File: src/rtl/aclk_load_ctrl.sv
// ---------------------------------------------------------------------------
// aclk_load_ctrl
// Load-port controller for the alarm clock core. Two requesters (keypad,
// time-sync) are arbitrated round-robin. The winning BCD hh:mm value is
// range-checked. If it is legal, it is driven onto the core load port with
// LD_time or LD_alarm for HOLD_CYCLES cycles. Time loads are then confirmed
// by reading the core back. Completion is reported with a one-cycle done
// pulse, the requester index and an error code.
//
// Ports
//   clk, reset              core clock, async active-high reset
//   rq_valid[1:0]           request valid (bit0 keypad, bit1 sync)
//   rq_alarm[1:0]           per-requester target, 1 = alarm, 0 = time
//   rq0_hm, rq1_hm [13:0]   {H1[1:0],H0,M1,M0} request payloads
//   rq_ready[1:0]           one-hot grant pulse (IDLE only)
//   H_in1/H_in0/M_in1/M_in0 digits to the core load port
//   LD_time, LD_alarm       load strobes to the core
//   H_out1/H_out0/M_out1/M_out0  core time readback
//   done, resp_id, err_code completion pulse, requester, 00/01/10 result
//
// state    | meaning
// ---------+------------------------------------------------------------
// S_IDLE   | waiting for a request; grant and capture payload
// S_CHECK  | range-check captured digits
// S_DRIVE  | drive digits with one LD strobe for HOLD_CYCLES cycles
// S_VERIFY | compare core readback with captured time, bounded wait
// S_RESP   | done pulse with resp_id / err_code
// ---------------------------------------------------------------------------
module aclk_load_ctrl #(
    parameter int HOLD_CYCLES    = 2,
    parameter int VERIFY_TIMEOUT = 8
) (
    input  logic        clk,
    input  logic        reset,
    input  logic [1:0]  rq_valid,
    input  logic [1:0]  rq_alarm,
    input  logic [13:0] rq0_hm,
    input  logic [13:0] rq1_hm,
    output logic [1:0]  rq_ready,
    output logic [1:0]  H_in1,
    output logic [3:0]  H_in0,
    output logic [3:0]  M_in1,
    output logic [3:0]  M_in0,
    output logic        LD_time,
    output logic        LD_alarm,
    input  logic [1:0]  H_out1,
    input  logic [3:0]  H_out0,
    input  logic [3:0]  M_out1,
    input  logic [3:0]  M_out0,
    output logic        done,
    output logic        resp_id,
    output logic [1:0]  err_code
);

    typedef enum logic [2:0] {
        S_IDLE,
        S_CHECK,
        S_DRIVE,
        S_VERIFY,
        S_RESP
    } state_t;

    localparam logic [3:0] HOLD_LOAD = 4'(HOLD_CYCLES - 1);
    localparam logic [7:0] VT_LAST   = 8'(VERIFY_TIMEOUT - 1);
    localparam logic [7:0] VT_SAT    = 8'(VERIFY_TIMEOUT);

    localparam logic [1:0] ERR_OK    = 2'b00;
    localparam logic [1:0] ERR_RANGE = 2'b01;
    localparam logic [1:0] ERR_VTO   = 2'b10;

    state_t      state;
    logic        last_grant;
    logic [13:0] cap_hm;
    logic        cap_alarm;
    logic        cap_id;
    logic [3:0]  hold_cnt;
    logic [7:0]  verify_cnt;

    logic        grant_vld;
    logic        grant_id;
    logic        range_ok;
    logic [13:0] readback;

    assign readback = {H_out1, H_out0, M_out1, M_out0};

    // Contention goes to the requester that was not granted last.
    always_comb begin
        grant_vld = 1'b0;
        grant_id  = 1'b0;
        if (state == S_IDLE) begin
            case (rq_valid)
                2'b01: begin grant_vld = 1'b1; grant_id = 1'b0;        end
                2'b10: begin grant_vld = 1'b1; grant_id = 1'b1;        end
                2'b11: begin grant_vld = 1'b1; grant_id = ~last_grant; end
                default: ;
            endcase
        end
    end

    // The grant must be seen in the same IDLE cycle it is taken, so it is
    // decoded from state; reset forces it low while the FSM sits in IDLE.
    assign rq_ready = (reset || !grant_vld) ? 2'b00 :
                      (grant_id ? 2'b10 : 2'b01);

    assign range_ok = (cap_hm[13:12] <= 2'd2) &&
                      (cap_hm[11:8]  <= 4'd9) &&
                      !((cap_hm[13:12] == 2'd2) && (cap_hm[11:8] > 4'd3)) &&
                      (cap_hm[7:4]   <= 4'd5) &&
                      (cap_hm[3:0]   <= 4'd9);

    always_ff @(posedge clk or posedge reset) begin
        if (reset) begin
            state      <= S_IDLE;
            last_grant <= 1'b1;
            cap_hm     <= '0;
            cap_alarm  <= 1'b0;
            cap_id     <= 1'b0;
            hold_cnt   <= '0;
            verify_cnt <= '0;
            H_in1      <= '0;
            H_in0      <= '0;
            M_in1      <= '0;
            M_in0      <= '0;
            LD_time    <= 1'b0;
            LD_alarm   <= 1'b0;
            done       <= 1'b0;
            resp_id    <= 1'b0;
            err_code   <= '0;
        end else begin
            done <= 1'b0;
            case (state)
                S_IDLE: begin
                    if (grant_vld) begin
                        last_grant <= grant_id;
                        cap_id     <= grant_id;
                        cap_hm     <= grant_id ? rq1_hm : rq0_hm;
                        cap_alarm  <= rq_alarm[grant_id];
                        state      <= S_CHECK;
                    end
                end
                S_CHECK: begin
                    if (range_ok) begin
                        hold_cnt <= HOLD_LOAD;
                        H_in1    <= cap_hm[13:12];
                        H_in0    <= cap_hm[11:8];
                        M_in1    <= cap_hm[7:4];
                        M_in0    <= cap_hm[3:0];
                        LD_time  <= ~cap_alarm;
                        LD_alarm <= cap_alarm;
                        state    <= S_DRIVE;
                    end else begin
                        done     <= 1'b1;
                        resp_id  <= cap_id;
                        err_code <= ERR_RANGE;
                        state    <= S_RESP;
                    end
                end
                S_DRIVE: begin
                    if (hold_cnt == 4'd0) begin
                        H_in1    <= '0;
                        H_in0    <= '0;
                        M_in1    <= '0;
                        M_in0    <= '0;
                        LD_time  <= 1'b0;
                        LD_alarm <= 1'b0;
                        if (cap_alarm) begin
                            done     <= 1'b1;
                            resp_id  <= cap_id;
                            err_code <= ERR_OK;
                            state    <= S_RESP;
                        end else begin
                            verify_cnt <= '0;
                            state      <= S_VERIFY;
                        end
                    end else begin
                        hold_cnt <= hold_cnt - 4'd1;
                    end
                end
                S_VERIFY: begin
                    if (readback == cap_hm) begin
                        done     <= 1'b1;
                        resp_id  <= cap_id;
                        err_code <= ERR_OK;
                        state    <= S_RESP;
                    end else if (verify_cnt >= VT_LAST) begin
                        done     <= 1'b1;
                        resp_id  <= cap_id;
                        err_code <= ERR_VTO;
                        state    <= S_RESP;
                    end else if (verify_cnt != VT_SAT) begin
                        verify_cnt <= verify_cnt + 8'd1;
                    end
                end
                S_RESP: begin
                    state <= S_IDLE;
                end
                default: state <= S_IDLE;
            endcase
        end
    end

endmodule

File: config.mk
export PLATFORM = ihp-sg13g2
export DESIGN_NAME = aclk_load_ctrl
export DESIGN_NICKNAME = d
export VERILOG_FILES = /design/src/rtl/aclk_load_ctrl.sv
export SDC_FILE = /design/constraint.sdc
export NUM_CORES = 1
export LEC_CHECK = 0
export BUFFER_PORTS_ARGS = -buffer_cell sg13g2_buf_2
export CAP_MARGIN = 15
export CORE_MARGIN = 22
export CORE_UTILIZATION = 57
export DETAILED_ROUTE_END_ITERATION = 10
export PLACE_DENSITY = 0.91
export SLEW_MARGIN = 40
export SYNTH_ARGS = -nofsm -noshare
export SYNTH_HDL_FRONTEND = slang
export SYNTH_SLANG_ARGS = --single-unit
File: constraint.sdc
create_clock -name clk -period 2 [get_ports clk]
set_input_delay 0.2 -clock clk [delete_from_list [all_inputs] [get_ports clk]]
set_output_delay 0.2 -clock clk [all_outputs]
set_load 0.02 [all_outputs]
# Word level (Yosys, flattened, before mapping)
# Index checks and enable logic that the tools add are counted.
# classes
addsub	2
n_lt_le_gt_ge	7
n_eq_ne	20
mux	58
bitwise_logic	2
reduce_logical	20
# op_table
cell	n
$mux 8	5
$pmux 4 s2	4
$mux 4	6
$ne 2x2->1 const B	10
$mux 1	18
$mux 2	9
$mux 3	6
$pmux 8 s2	1
$eq 14x14->1	1
$mux 14	1
$pmux 3 s4	1
$reduce_and 3->1	3
$add 8x1->8 const B	1
$ge 8x3->1 const B	1
$le 4x4->1 const B	2
$ne 8x4->1 const B	1
$eq 2x2->1 const B	3
$eq 3x2->1 const B	2
$pmux 1 s2	3
$pmux 1 s3	2
$pmux 2 s3	1
$reduce_and 6->1	1
$logic_and 1x1->1	5
$reduce_and 5->1	1
other kinds (18)	21
# totals
ff_bits	52
inputBits	48
output_inout_bits	22
elab_cells	125

# Logic depth before layout (Yosys ltp)
# Gate-level depths: netlist of the first run.
# depth
ltp_word	8
depth_mapped	8
mapped_depth_nobuf	7

# Worst setup path before layout of the first run
# OpenSTA, ideal clock, no wires.
# synth_path
path_type	input to output
start	in reset
end	out rq_ready[0]
arrival_time_ps	1261
path_slack_ps	539
stages	2
cell_sequence	inv_1 -> and2_1
# synth_via
elab_chain_cells	2
# synth_lines
item	line	text
start, declared	34	input logic reset,
$logic_or 1x1->1	102	assign rq_ready = (reset || !grant_vld) ? 2'b00 :
$mux 2	102	
end, declared	39	output logic [1:0] rq_ready,
# No other way between the ends.

# Worst setup path after layout of the first run
# layout_path
start	reg cap_hm[2]
end	reg H_in1[0]
# layout_via
elab_chain_cells	4
# layout_lines
item	line	text
start, declared	73	logic [13:0] cap_hm;
start signal, assigned	136	cap_hm <= grant_id ? rq1_hm : rq0_hm;
$le 4x4->1	109	(cap_hm[3:0] <= 4'd9);
$logic_and 1x1->1	108	(cap_hm[7:4] <= 4'd5) &&
$ne 2x2->1 (no line)	n/a	
$reduce_and 3->1 (no line)	n/a	
end signal, assigned	144	H_in1 <= cap_hm[13:12];
end, declared	40	output logic [1:0] H_in1,
# No other way between the ends.
# A chain may end at the register's enable or synchronous reset.

==> summary.md, run 1 <==
| Metric | Value |
|---|---|
| WL final | 9.29 mm |
| CTS Buf Count | 9 |
| CTS Buffer Depth | 2 |
| Core footprint | between 0.007 and 0.008 mm^2 |
| Critical Path Fanout Max | 8 |
| VDD IR max | approximately 0.0056 V |
| Post-CTS repair timing setup buffer count | 0 |
| Leak | between 150 and 200 nW |
| Die Span Y | ~130 um |
| Drt initial violations | between 150 and 200 |
| RR Startpoint | cap_hm[2] |
| Cell Pwr Density | between 700 and 800 mW/mm^2 |
| FILL cells | between 300 and 400 |
| Yosys warning count | 1 |
| Sequential share of the synthesized area | roughly 56% |
| Gate count of the mapped netlist | between 200 and 250 |
| RSZ-0062 raised after global routing | no |
| DPL Wire Length | roughly 7.5 mm |
| DRC viols | 0 |
| R2r endpoint | H_in1[0] |
| Syn_area_per_cell | ~18 um^2 |
| FP Rows | 23 |
| R2R depth | 7 |
| R2r setup slk | about 0.54 ns |
| Via count | roughly 2000 |
| Fraction of layout cells with a size suffix above 1 | ~24% |
| Critical path required time | between 2 and 2.5 ns |
| Arr. time, crit path | approximately 1.6 ns |
| Final ANT Viol Nets | 0 |
| Hold WS | 0.120 ns |
| TritonCTS clock tree | built |
| Pre-antenna DRT Iters | 4 |
| Number of global-route vias before repair | 2114 |
| Wire length per cell | between 20 and 30 um |
| Initial antenna violation count | 0 |
| Remaining Overflow, GRT | 0 |
| # Max-Cap Violations | 0 |
| Worst Hold Path Cells | 3 |
| CP Launch Type | register |
| Cell area after synthesis | 0.00458 mm^2 |
| N_diodes | 0 |
| Clock slew at reported path FFs | about 0.05 ns |
| IO Count | 70 |
| Final period util | just over 70% |
| Drt via density | around 6.0 |
| Worst slew pin tran | around 0.26 ns |
| Synth unique cells | 29 |
| Hold Fails Final Rpt | 0 |
| Multi-input gate area | ~0.0019 mm^2 |
| Worst skew pair latency | roughly 0.23 ns |
| Slew Limit Fails | 0 |
| Post-CTS sizing | 0 |
| Syn-to-layout area delta | 18.3% |
| Final TNS setup | 0 ns |
| Hold Buf Count CTS | 0 |
| H-tree Lvls | 3 |
| Status | finished, final reports clean |
| Hold Crit Class | in2reg |
| # Taps | 0 |
| Clk sink count | 52 |
| Final min period | about 1.5 ns |
| Crit end category | register |
| Register area | between 0.002 and 0.003 mm^2 |
| Fmax | around 0.69 GHz |
| Setup violations, final | 0 |
| Chip width | 134 um |
| DP Worst Slack | roughly 0.57 ns |
| Crit path from | cap_hm[2] |
| Critical path class | reg2reg |
| Hold Path End | cap_hm[9] |
| Pwr Total | between 3 and 4 mW |
| #FFs+latches synth | 52 |
| Initial core utilization | 59.1% |
| Die ar. | roughly 0.018 mm^2 |
| Placer Congestion | between 0.5 and 0.6 |
| Final worst slack | ~0.54 ns |
| # nets final | 389 |
| Max_slew headroom | about nine tenths |
| Hold Crit Start | rq0_hm[9] |
| Root Buffer | buf_4 |
| Number of port buffers | 69 |
| Largest net degree at the start of global routing | 9 |
| Global-route wire length before repair | ~14 mm |
| Clock Skews | between 0.008 and 0.009 ns |
| Max-fanout violation count | 0 |
| GRT Total Usage | 7.30% |
| Synthesized Nets | between 200 and 300 |
-- cells in the mapped netlist --
cell type | number | share of area (%)
dfrbpq_1 | 52 | 56
nand2_1 | 34 | 5.4
and2_1 | 23 | 4.6
mux2_1 | 19 | 7.5
a22oi_1 | 16 | 3.8
xnor2_1 | 14 | 4.4
inv_1 | 13 | 1.5
o21ai_1 | 12 | 2.4
nor2_1 | 9 | 1.4
nand2b_1 | 7 | 1.4
a21oi_1 | 6 | 1.2
a21o_1 | 5 | 1.4
buf_1 | 5 | 0.79
nor2b_1 | 5 | 0.99
nor4_1 | 4 | 0.95
nand3_1 | 3 | 0.59
nand4_1 | 3 | 0.71
nor3_1 | 3 | 0.59
or2_1 | 3 | 0.59
buf_2 | 2 | 0.40
nand3b_1 | 2 | 0.55
nor3_2 | 2 | 0.71
a21oi_2 | 1 | 0.32
a221oi_1 | 1 | 0.32
buf_4 | 1 | 0.32
buf_8 | 1 | 0.51
nor2b_2 | 1 | 0.28
nor4_2 | 1 | 0.47
or4_2 | 1 | 0.36
-- metal layers --
layer	GRT usage (%)	vias up	routed length, um
Metal4	0	0	303
Metal3	11.1	57	4010
Metal1	-	1073	-
Metal2	19.2	928	4980
Metal5	0	-	0
-- how the worst max path moves through the flow --
stage                         end  slack [ns]  cells after the start
finish                   H_in1[0]        0.54                      7
global route        verify_cnt[0]        0.41                      6
CTS                      H_in1[0]        0.53                      7
detailed placement       H_in1[0]        0.57                      7
global placement         H_in0[2]        0.58                      7
floorplan             rq_ready[0]        0.54                      2
-- power by group --
part	internal (mW)	switching, mW	total (mW)
logic	0.605	0.608	1.21
registers	1.99	0.228	2.22
clock network	0.172	0.219	0.391
-- layout make-up --
type | instances | area share, %
multi-input cells | 175 | 34.6
inverters | 13 | 1.30
flip-flops and latches | 52 | 47.0
repair buffers | 90 | 14.4
clock buffers | 9 | 2.41
clock inverters | 4 | 0.401
-- per-stage QoR --
step	std cells	util [%]	cell area, um^2
floorplan	249	-	4580
finish	343	69.9	5420
detailed placement	330	67.9	5270
global placement	330	67.9	5270
global route	343	69.9	5420
CTS	343	69.9	5420
-- cell usage in the layout (no fill, tap or decap), drive strengths merged --
| master | Yosys | layout |
|---|---|---|
| a21oi | 7 | 7 |
| xnor2 | 14 | 14 |
| buf | 9 | 99 |
| nand3 | 3 | 3 |
| and2 | 23 | 23 |
| nand4 | 3 | 3 |
| a22oi | 16 | 16 |
| nor2 | 9 | 9 |
| inv | 13 | 17 |
| nand2b | 7 | 7 |
| or4 | 1 | 1 |
| mux2 | 19 | 19 |
| a21o | 5 | 5 |
| o21ai | 12 | 12 |
| dfrbpq | 52 | 52 |
| a221oi | 1 | 1 |
| nor4 | 5 | 5 |
| nor3 | 5 | 5 |
| nor2b | 6 | 6 |
| or2 | 3 | 3 |
| nand3b | 2 | 2 |
| nand2 | 34 | 34 |
-- cells by family (layout without fill, tap and decap cells) --
group	Yosys count	after routing	synth area share [%]
AND/OR/NAND/NOR	101	101	19.6
flip-flops	52	52	55.6
buffers and inverters	22	116	3.56
XOR/XNOR	14	14	4.43
multiplexers	19	19	7.52
AO/OA/AOI/OAI	41	41	9.37
-- worst max-delay path, stage by stage, from the launching register on --
cell and delay, ns:
dfrbpq_1 0.23, or2_1 0.12, a221oi_1 0.17, nand3_1 0.15, a21oi_2 0.15, o21ai_1 0.13, buf_1 0.21, mux2_1 0.18
-- state kept, by name, indices dropped and copies added, names as in the netlist, 3 cells and up --
register    cells
H_in0           4
M_in0           4
cap_hm         14
hold_cnt        4
state           3
verify_cnt      8
M_in1           4
(Power assumes the default switching activity.)
==> run 2, diff against run 1 <==
--- a/config.mk
+++ b/config.mk
@@ -8,9 +8,9 @@
 export BUFFER_PORTS_ARGS = -buffer_cell sg13g2_buf_2
 export CAP_MARGIN = 15
 export CORE_MARGIN = 22
-export CORE_UTILIZATION = 57
+export CORE_UTILIZATION = 53
 export DETAILED_ROUTE_END_ITERATION = 10
-export PLACE_DENSITY = 0.91
+export PLACE_DENSITY = 0.86
 export SLEW_MARGIN = 40
 export SYNTH_ARGS = -nofsm -noshare
 export SYNTH_HDL_FRONTEND = slang
==> constraint.sdc (replaced) <==
create_clock -name clk -period 1.5 [get_ports clk]
set_input_delay 0.15 -clock clk [delete_from_list [all_inputs] [get_ports clk]]
set_output_delay 0.15 -clock clk [all_outputs]
set_load 0.02 [all_outputs]
==> summary.md, run 2 (synthesized netlist as in run 1, its figures left out) <==
| Metric | Value |
|---|---|
| Status | finished, final reports clean |
| Metal4 wire len | 161 um |
| # Max-Cap Violations | 0 |
| Final period util | between 90% and 100% |
| Register area | roughly 0.0025 mm^2 |
| Chip width | about 140 um |
| Placed Cells | 331 |
| WL final | around 8.9 mm |
| Clock slew at reported path FFs | 0.05 ns |
| DP Worst Slack | a little over 0.07 ns |
| Fraction of layout cells with a size suffix above 1 | between 20 and 30% |
| CTS Buffer Depth | 2 |
| N_diodes | 0 |
| IO Count | 70 |
| Placer Congestion | 0.549 |
| Hold Buf Count CTS | 0 |
| Most frequent cells in the layout | 73 x buf_2, 52 x dfrbpq_1, 34 x nand2_1 |
| FILL cells | around 420 |
| DRC viols | 0 |
| Commonest non-fill, non-tap cell in the layout | buf_2 |
| Initial core utilization | 54.6% |
| R2r setup slk | 0.14 ns |
| Drt initial violations | roughly 110 |
| Remaining Overflow, GRT | 0 |
| Global-route wire length before repair | ~14 mm |
| Worst skew pair latency | ~0.24 ns |
| Metal3 WL | 3.82 mm |
| Sum of routed wire segments on Metal2 | a little under 5 mm |
| Pre-antenna DRT Iters | 4 |
| Design area | roughly 0.0055 mm^2 |
| Final min period | around 1.4 ns |
| Setup violations, final | 0 |
| Biggest register | cap_hm |
| Max-fanout violation count | 0 |
| Pwr Total | just over 5 mW |
| H-tree Lvls | 3 |
| CTS Buf Count | 9 |
| Final Non-Filler Cells | between 300 and 400 |
| Final TNS setup | 0 ns |
| # nets final | slightly below 400 |
| Hold Crit Class | in2reg |
| Post-placement cell area | around 0.0053 mm^2 |
| Max_slew headroom | 90.5% |
| Leak | ~220 nW |
| Multi-input gate area | around 0.0019 mm^2 |
| Clk sink count | 52 |
| Critical path class | reg2reg |
| Number of global-route vias before repair | 2061 |
| Clock Skews | approximately 0.0089 ns |
| Final worst slack | roughly 0.14 ns |
| Wire length per cell | around 26 um |
| TritonCTS clock tree | built |
| Number of port buffers | slightly below 70 |
| Slew Limit Fails | 0 |
| Critical Path Fanout Max | 5 |
| Core footprint | roughly 0.0084 mm^2 |
| Initial antenna violation count | 0 |
| Die Span Y | roughly 140 um |
| Syn-to-layout area delta | 19.1% |
| Root Buffer | buf_4 |
| Post-CTS repair timing setup buffer count | 0 |
| Hold WS | ~0.067 ns |
| Via count | approximately 2000 |
| Arr. time, crit path | 1.47 ns |
| RSZ-0062 raised after global routing | no |
| Fmax | around 0.74 GHz |
| Critical path required time | between 1.5 and 2 ns |
| Largest net degree at the start of global routing | 9 |
| Post-CTS sizing | 0 |
| Die ar. | around 0.019 mm^2 |
| DR top layer | Metal4 |
| Finished Core Util | 65.0% |
| FP Rows | 24 |
| CP Launch Type | register |
| Crit end category | register |
| Worst slew pin tran | 0.239 ns |
| VDD IR max | roughly 0.011 V |
| DPL Wire Length | 7.31 mm |
| Cell Pwr Density | between 900 and 1000 mW/mm^2 |
| Hold Fails Final Rpt | 0 |
| # Taps | 0 |
| Max FFs per register | 14 |
| Drt via density | 5.80 |
| Top Registers | cap_hm x14, verify_cnt x8 |
| Final ANT Viol Nets | 0 |
| GRT Total Usage | roughly 6.5% |
[run 2: critical path, stage by stage, from the launching register on]
cell and delay (ns):
dfrbpq_1 0.24, xnor2_1 0.11, nand4_1 0.14, nor4_2 0.15
buf_2 0.13, nor3_2 0.06, or4_2 0.24, mux2_1 0.15
[run 2: metal layers]
| layer | vias to the layer above | global-route usage [%] |
|---|---|---|
| Metal2 | 895 | 17.3 |
| Metal5 | - | 0 |
| Metal1 | 1079 | - |
| Metal4 | 0 | 0 |
| Metal3 | 38 | 9.74 |
[run 2: worst paths after layout]
kind / start / to / cells past startpoint
min in group asynchronous: reset / resp_id / 2
setup / recovery: cap_hm[10] / resp_id / 7
setup reg to reg: cap_hm[10] / resp_id / 7
max in group asynchronous: reset / cap_hm[3] / 4
hold reg to reg: M_in1[3] / M_in1[3] / 1
hold / removal: rq0_hm[11] / cap_hm[11] / 3
[run 2: layout make-up]
class | count | area share, %
multi-input combinational | 175 | 34.3
sequential | 52 | 46.7
inverter | 13 | 1.30
clock buffer | 9 | 2.39
timing repair buffer | 94 | 14.9
clock inverter | 4 | 0.399
[run 2: power by group]
part	switching (mW)	internal, mW
Sequential	0.294	2.65
Combinational	0.778	0.817
Clock	0.282	0.229
Total	1.35	3.70
==> run 3, diff against run 2 <==
==> constraint.sdc (replaced) <==
create_clock -name clk -period 1.5 [get_ports clk]
set_input_delay 0.15 -clock clk [delete_from_list [all_inputs] [get_ports clk]]
set_output_delay 0.15 -clock clk [all_outputs]
set_load 0.1 [all_outputs]
==> summary.md, run 3 (synthesized netlist as in run 1, its figures left out) <==
| Metric | Value |
|---|---|
| Status | finished, final reports clean |
| Max-fanout violation count | 0 |
| Remaining Overflow, GRT | 0 |
| TritonCTS clock tree | built |
| Sum of routed wire segments on Metal2 | about 4.7 mm |
| # Max-Cap Violations | 0 |
| WL final | around 8.8 mm |
| Fraction of layout cells with a size suffix above 1 | roughly 25% |
| Initial antenna violation count | 0 |
| Cell Pwr Density | around 1000 mW/mm^2 |
| Top Registers | cap_hm x14, verify_cnt x8 |
| Crit end category | register |
| Drt initial violations | 113 |
| Chip width | 137 um |
| Number of global-route vias before repair | 2121 |
| Die Span Y | 137 um |
| Metal4 wire len | 254 um |
| Hold Path End | cap_hm[5] |
| Fmax | 0.713 GHz |
| Hold Buf Count CTS | 0 |
| R2r endpoint | verify_cnt[0] |
| Initial core utilization | a little over half |
| Slew Limit Fails | 0 |
| Finished Core Util | 65.6% |
| Pre-antenna DRT Iters | 4 |
| CTS Buf Count | 9 |
| Biggest register | cap_hm |
| Post-CTS repair timing setup buffer count | 0 |
| Commonest non-fill, non-tap cell in the layout | buf_2 |
| DRC viols | 0 |
| Clock Skews | roughly 0.0040 ns |
| Final min period | 1.40 ns |
| Drt via density | between 5 and 6 |
| FILL cells | about 420 |
| RSZ-0062 raised after global routing | no |
| Number of port buffers | 69 |
| Final period util | ~93% |
| CTS Buffer Depth | 2 |
| Hold Crit Class | in2reg |
| Pwr Total | 5.77 mW |
| Die ar. | 0.0188 mm^2 |
| Leak | 214 nW |
| Worst Hold Path Cells | 3 |
| Post-CTS sizing | 0 |
| Critical path required time | approximately 1.6 ns |
| Critical path class | reg2reg |
| Clock slew at reported path FFs | about 0.050 ns |
| Worst slew pin tran | approximately 0.25 ns |
| Critical Path Fanout Max | 6 |
| Syn-to-layout area delta | 20.3% |
| Global-route wire length before repair | 13.6 mm |
| Root Buffer | buf_4 |
| FP Rows | 24 |
| Setup violations, final | 0 |
| R2r setup slk | 0.1 ns |
| CP Launch Type | register |
| GRT Total Usage | between 6 and 7% |
| Final TNS setup | 0 ns |
| Most frequent cells in the layout | 69 x buf_2, 52 x dfrbpq_1, 34 x nand2_1 |
| Max FFs per register | 14 |
| N_diodes | 0 |
| H-tree Lvls | 3 |
| # Taps | 0 |
| Metal3 WL | roughly 3.9 mm |
| Hold Crit Start | rq0_hm[5] |
| Arr. time, crit path | 1.52 ns |
| Worst skew pair latency | 0.23 ns |
| Max_slew headroom | ~90% |
| Wire length per cell | about 25 um |
| VDD IR max | 0.00731 V |
| RR Startpoint | cap_hm[5] |
| DPL Wire Length | between 7 and 8 mm |
| Clk sink count | 52 |
| R2R depth | 6 |
| Largest net degree at the start of global routing | 9 |
| Hold Fails Final Rpt | 0 |
| IO Count | 70 |
| Placer Congestion | around 0.54 |
| # nets final | 395 |
| Core footprint | 0.00840 mm^2 |
| Final ANT Viol Nets | 0 |
| Via count | approximately 2000 |
==> run 3: cell count changes in the layout (fill, tap and decap cells not counted), sizes merged <==
cell / before / now
buf: 103 / 105
==> run 3: final cells by class <==
cell class / instances / area (um^2) / area share, %
timing repair buffer: 96 / 867 / 15.7
clock buffer: 9 / 131 / 2.37
inverter: 13 / 72.6 / 1.32
multi-input combinational: 175 / 1870 / 34.0
sequential: 52 / 2550 / 46.2
clock inverter: 4 / 21.8 / 0.395
==> run 3: worst max-delay path by stage <==
stage	slack [ns]	start	endpoint
6_report	0.1	cap_hm[5]	verify_cnt[0]
5_1_grt	0.005	cap_hm[9]	resp_id
4_1_cts	0.08	cap_hm[9]	resp_id
3_5_place_dp	0.10	cap_hm[5]	verify_cnt[0]
3_3_place_gp	0.11	cap_hm[5]	resp_id
2_1_floorplan	0.08	state[1]	rq_ready[0]
==> run 3: metal layers <==
layer	GRT usage (%)	part of all wire, %	vias up
Metal3	9.85	44	35
Metal2	17.1	53	882
Metal5	0	0	-
Metal4	0	2.9	0
Metal1	-	-	1088
==> run 3: power by group <==
| group | switching [mW] | internal, mW | total (mW) |
|---|---|---|---|
| Sequential | 0.294 | 2.65 | 2.95 |
| Clock | 0.277 | 0.229 | 0.506 |
| Combinational | 1.47 | 0.846 | 2.31 |
| Total | 2.04 | 3.73 | 5.77 |
==> run 3: metrics by stage <==
step / instance area, um^2 / hold slack (ns) / std cells / worst slack (ns)
after detailed placement: 5360 / 0.265 / 336 / 0.101
after CTS: 5510 / 0.0611 / 349 / 0.0804
after floorplan: 4590 / 0.244 / 249 / 0.0784
final: 5510 / 0.0719 / 349 / 0.0981
after global placement: 5360 / 0.263 / 336 / 0.113
after global routing: 5510 / 0.0483 / 349 / 0.00452
==> run 3: critical path: stages (launching register included) <==
cell	delay, ns
dfrbpq_1	0.25
xnor2_1	0.12
nand4_1	0.15
nor4_2	0.27
nor2_1	0.11
o21ai_1	0.23
mux2_1	0.15
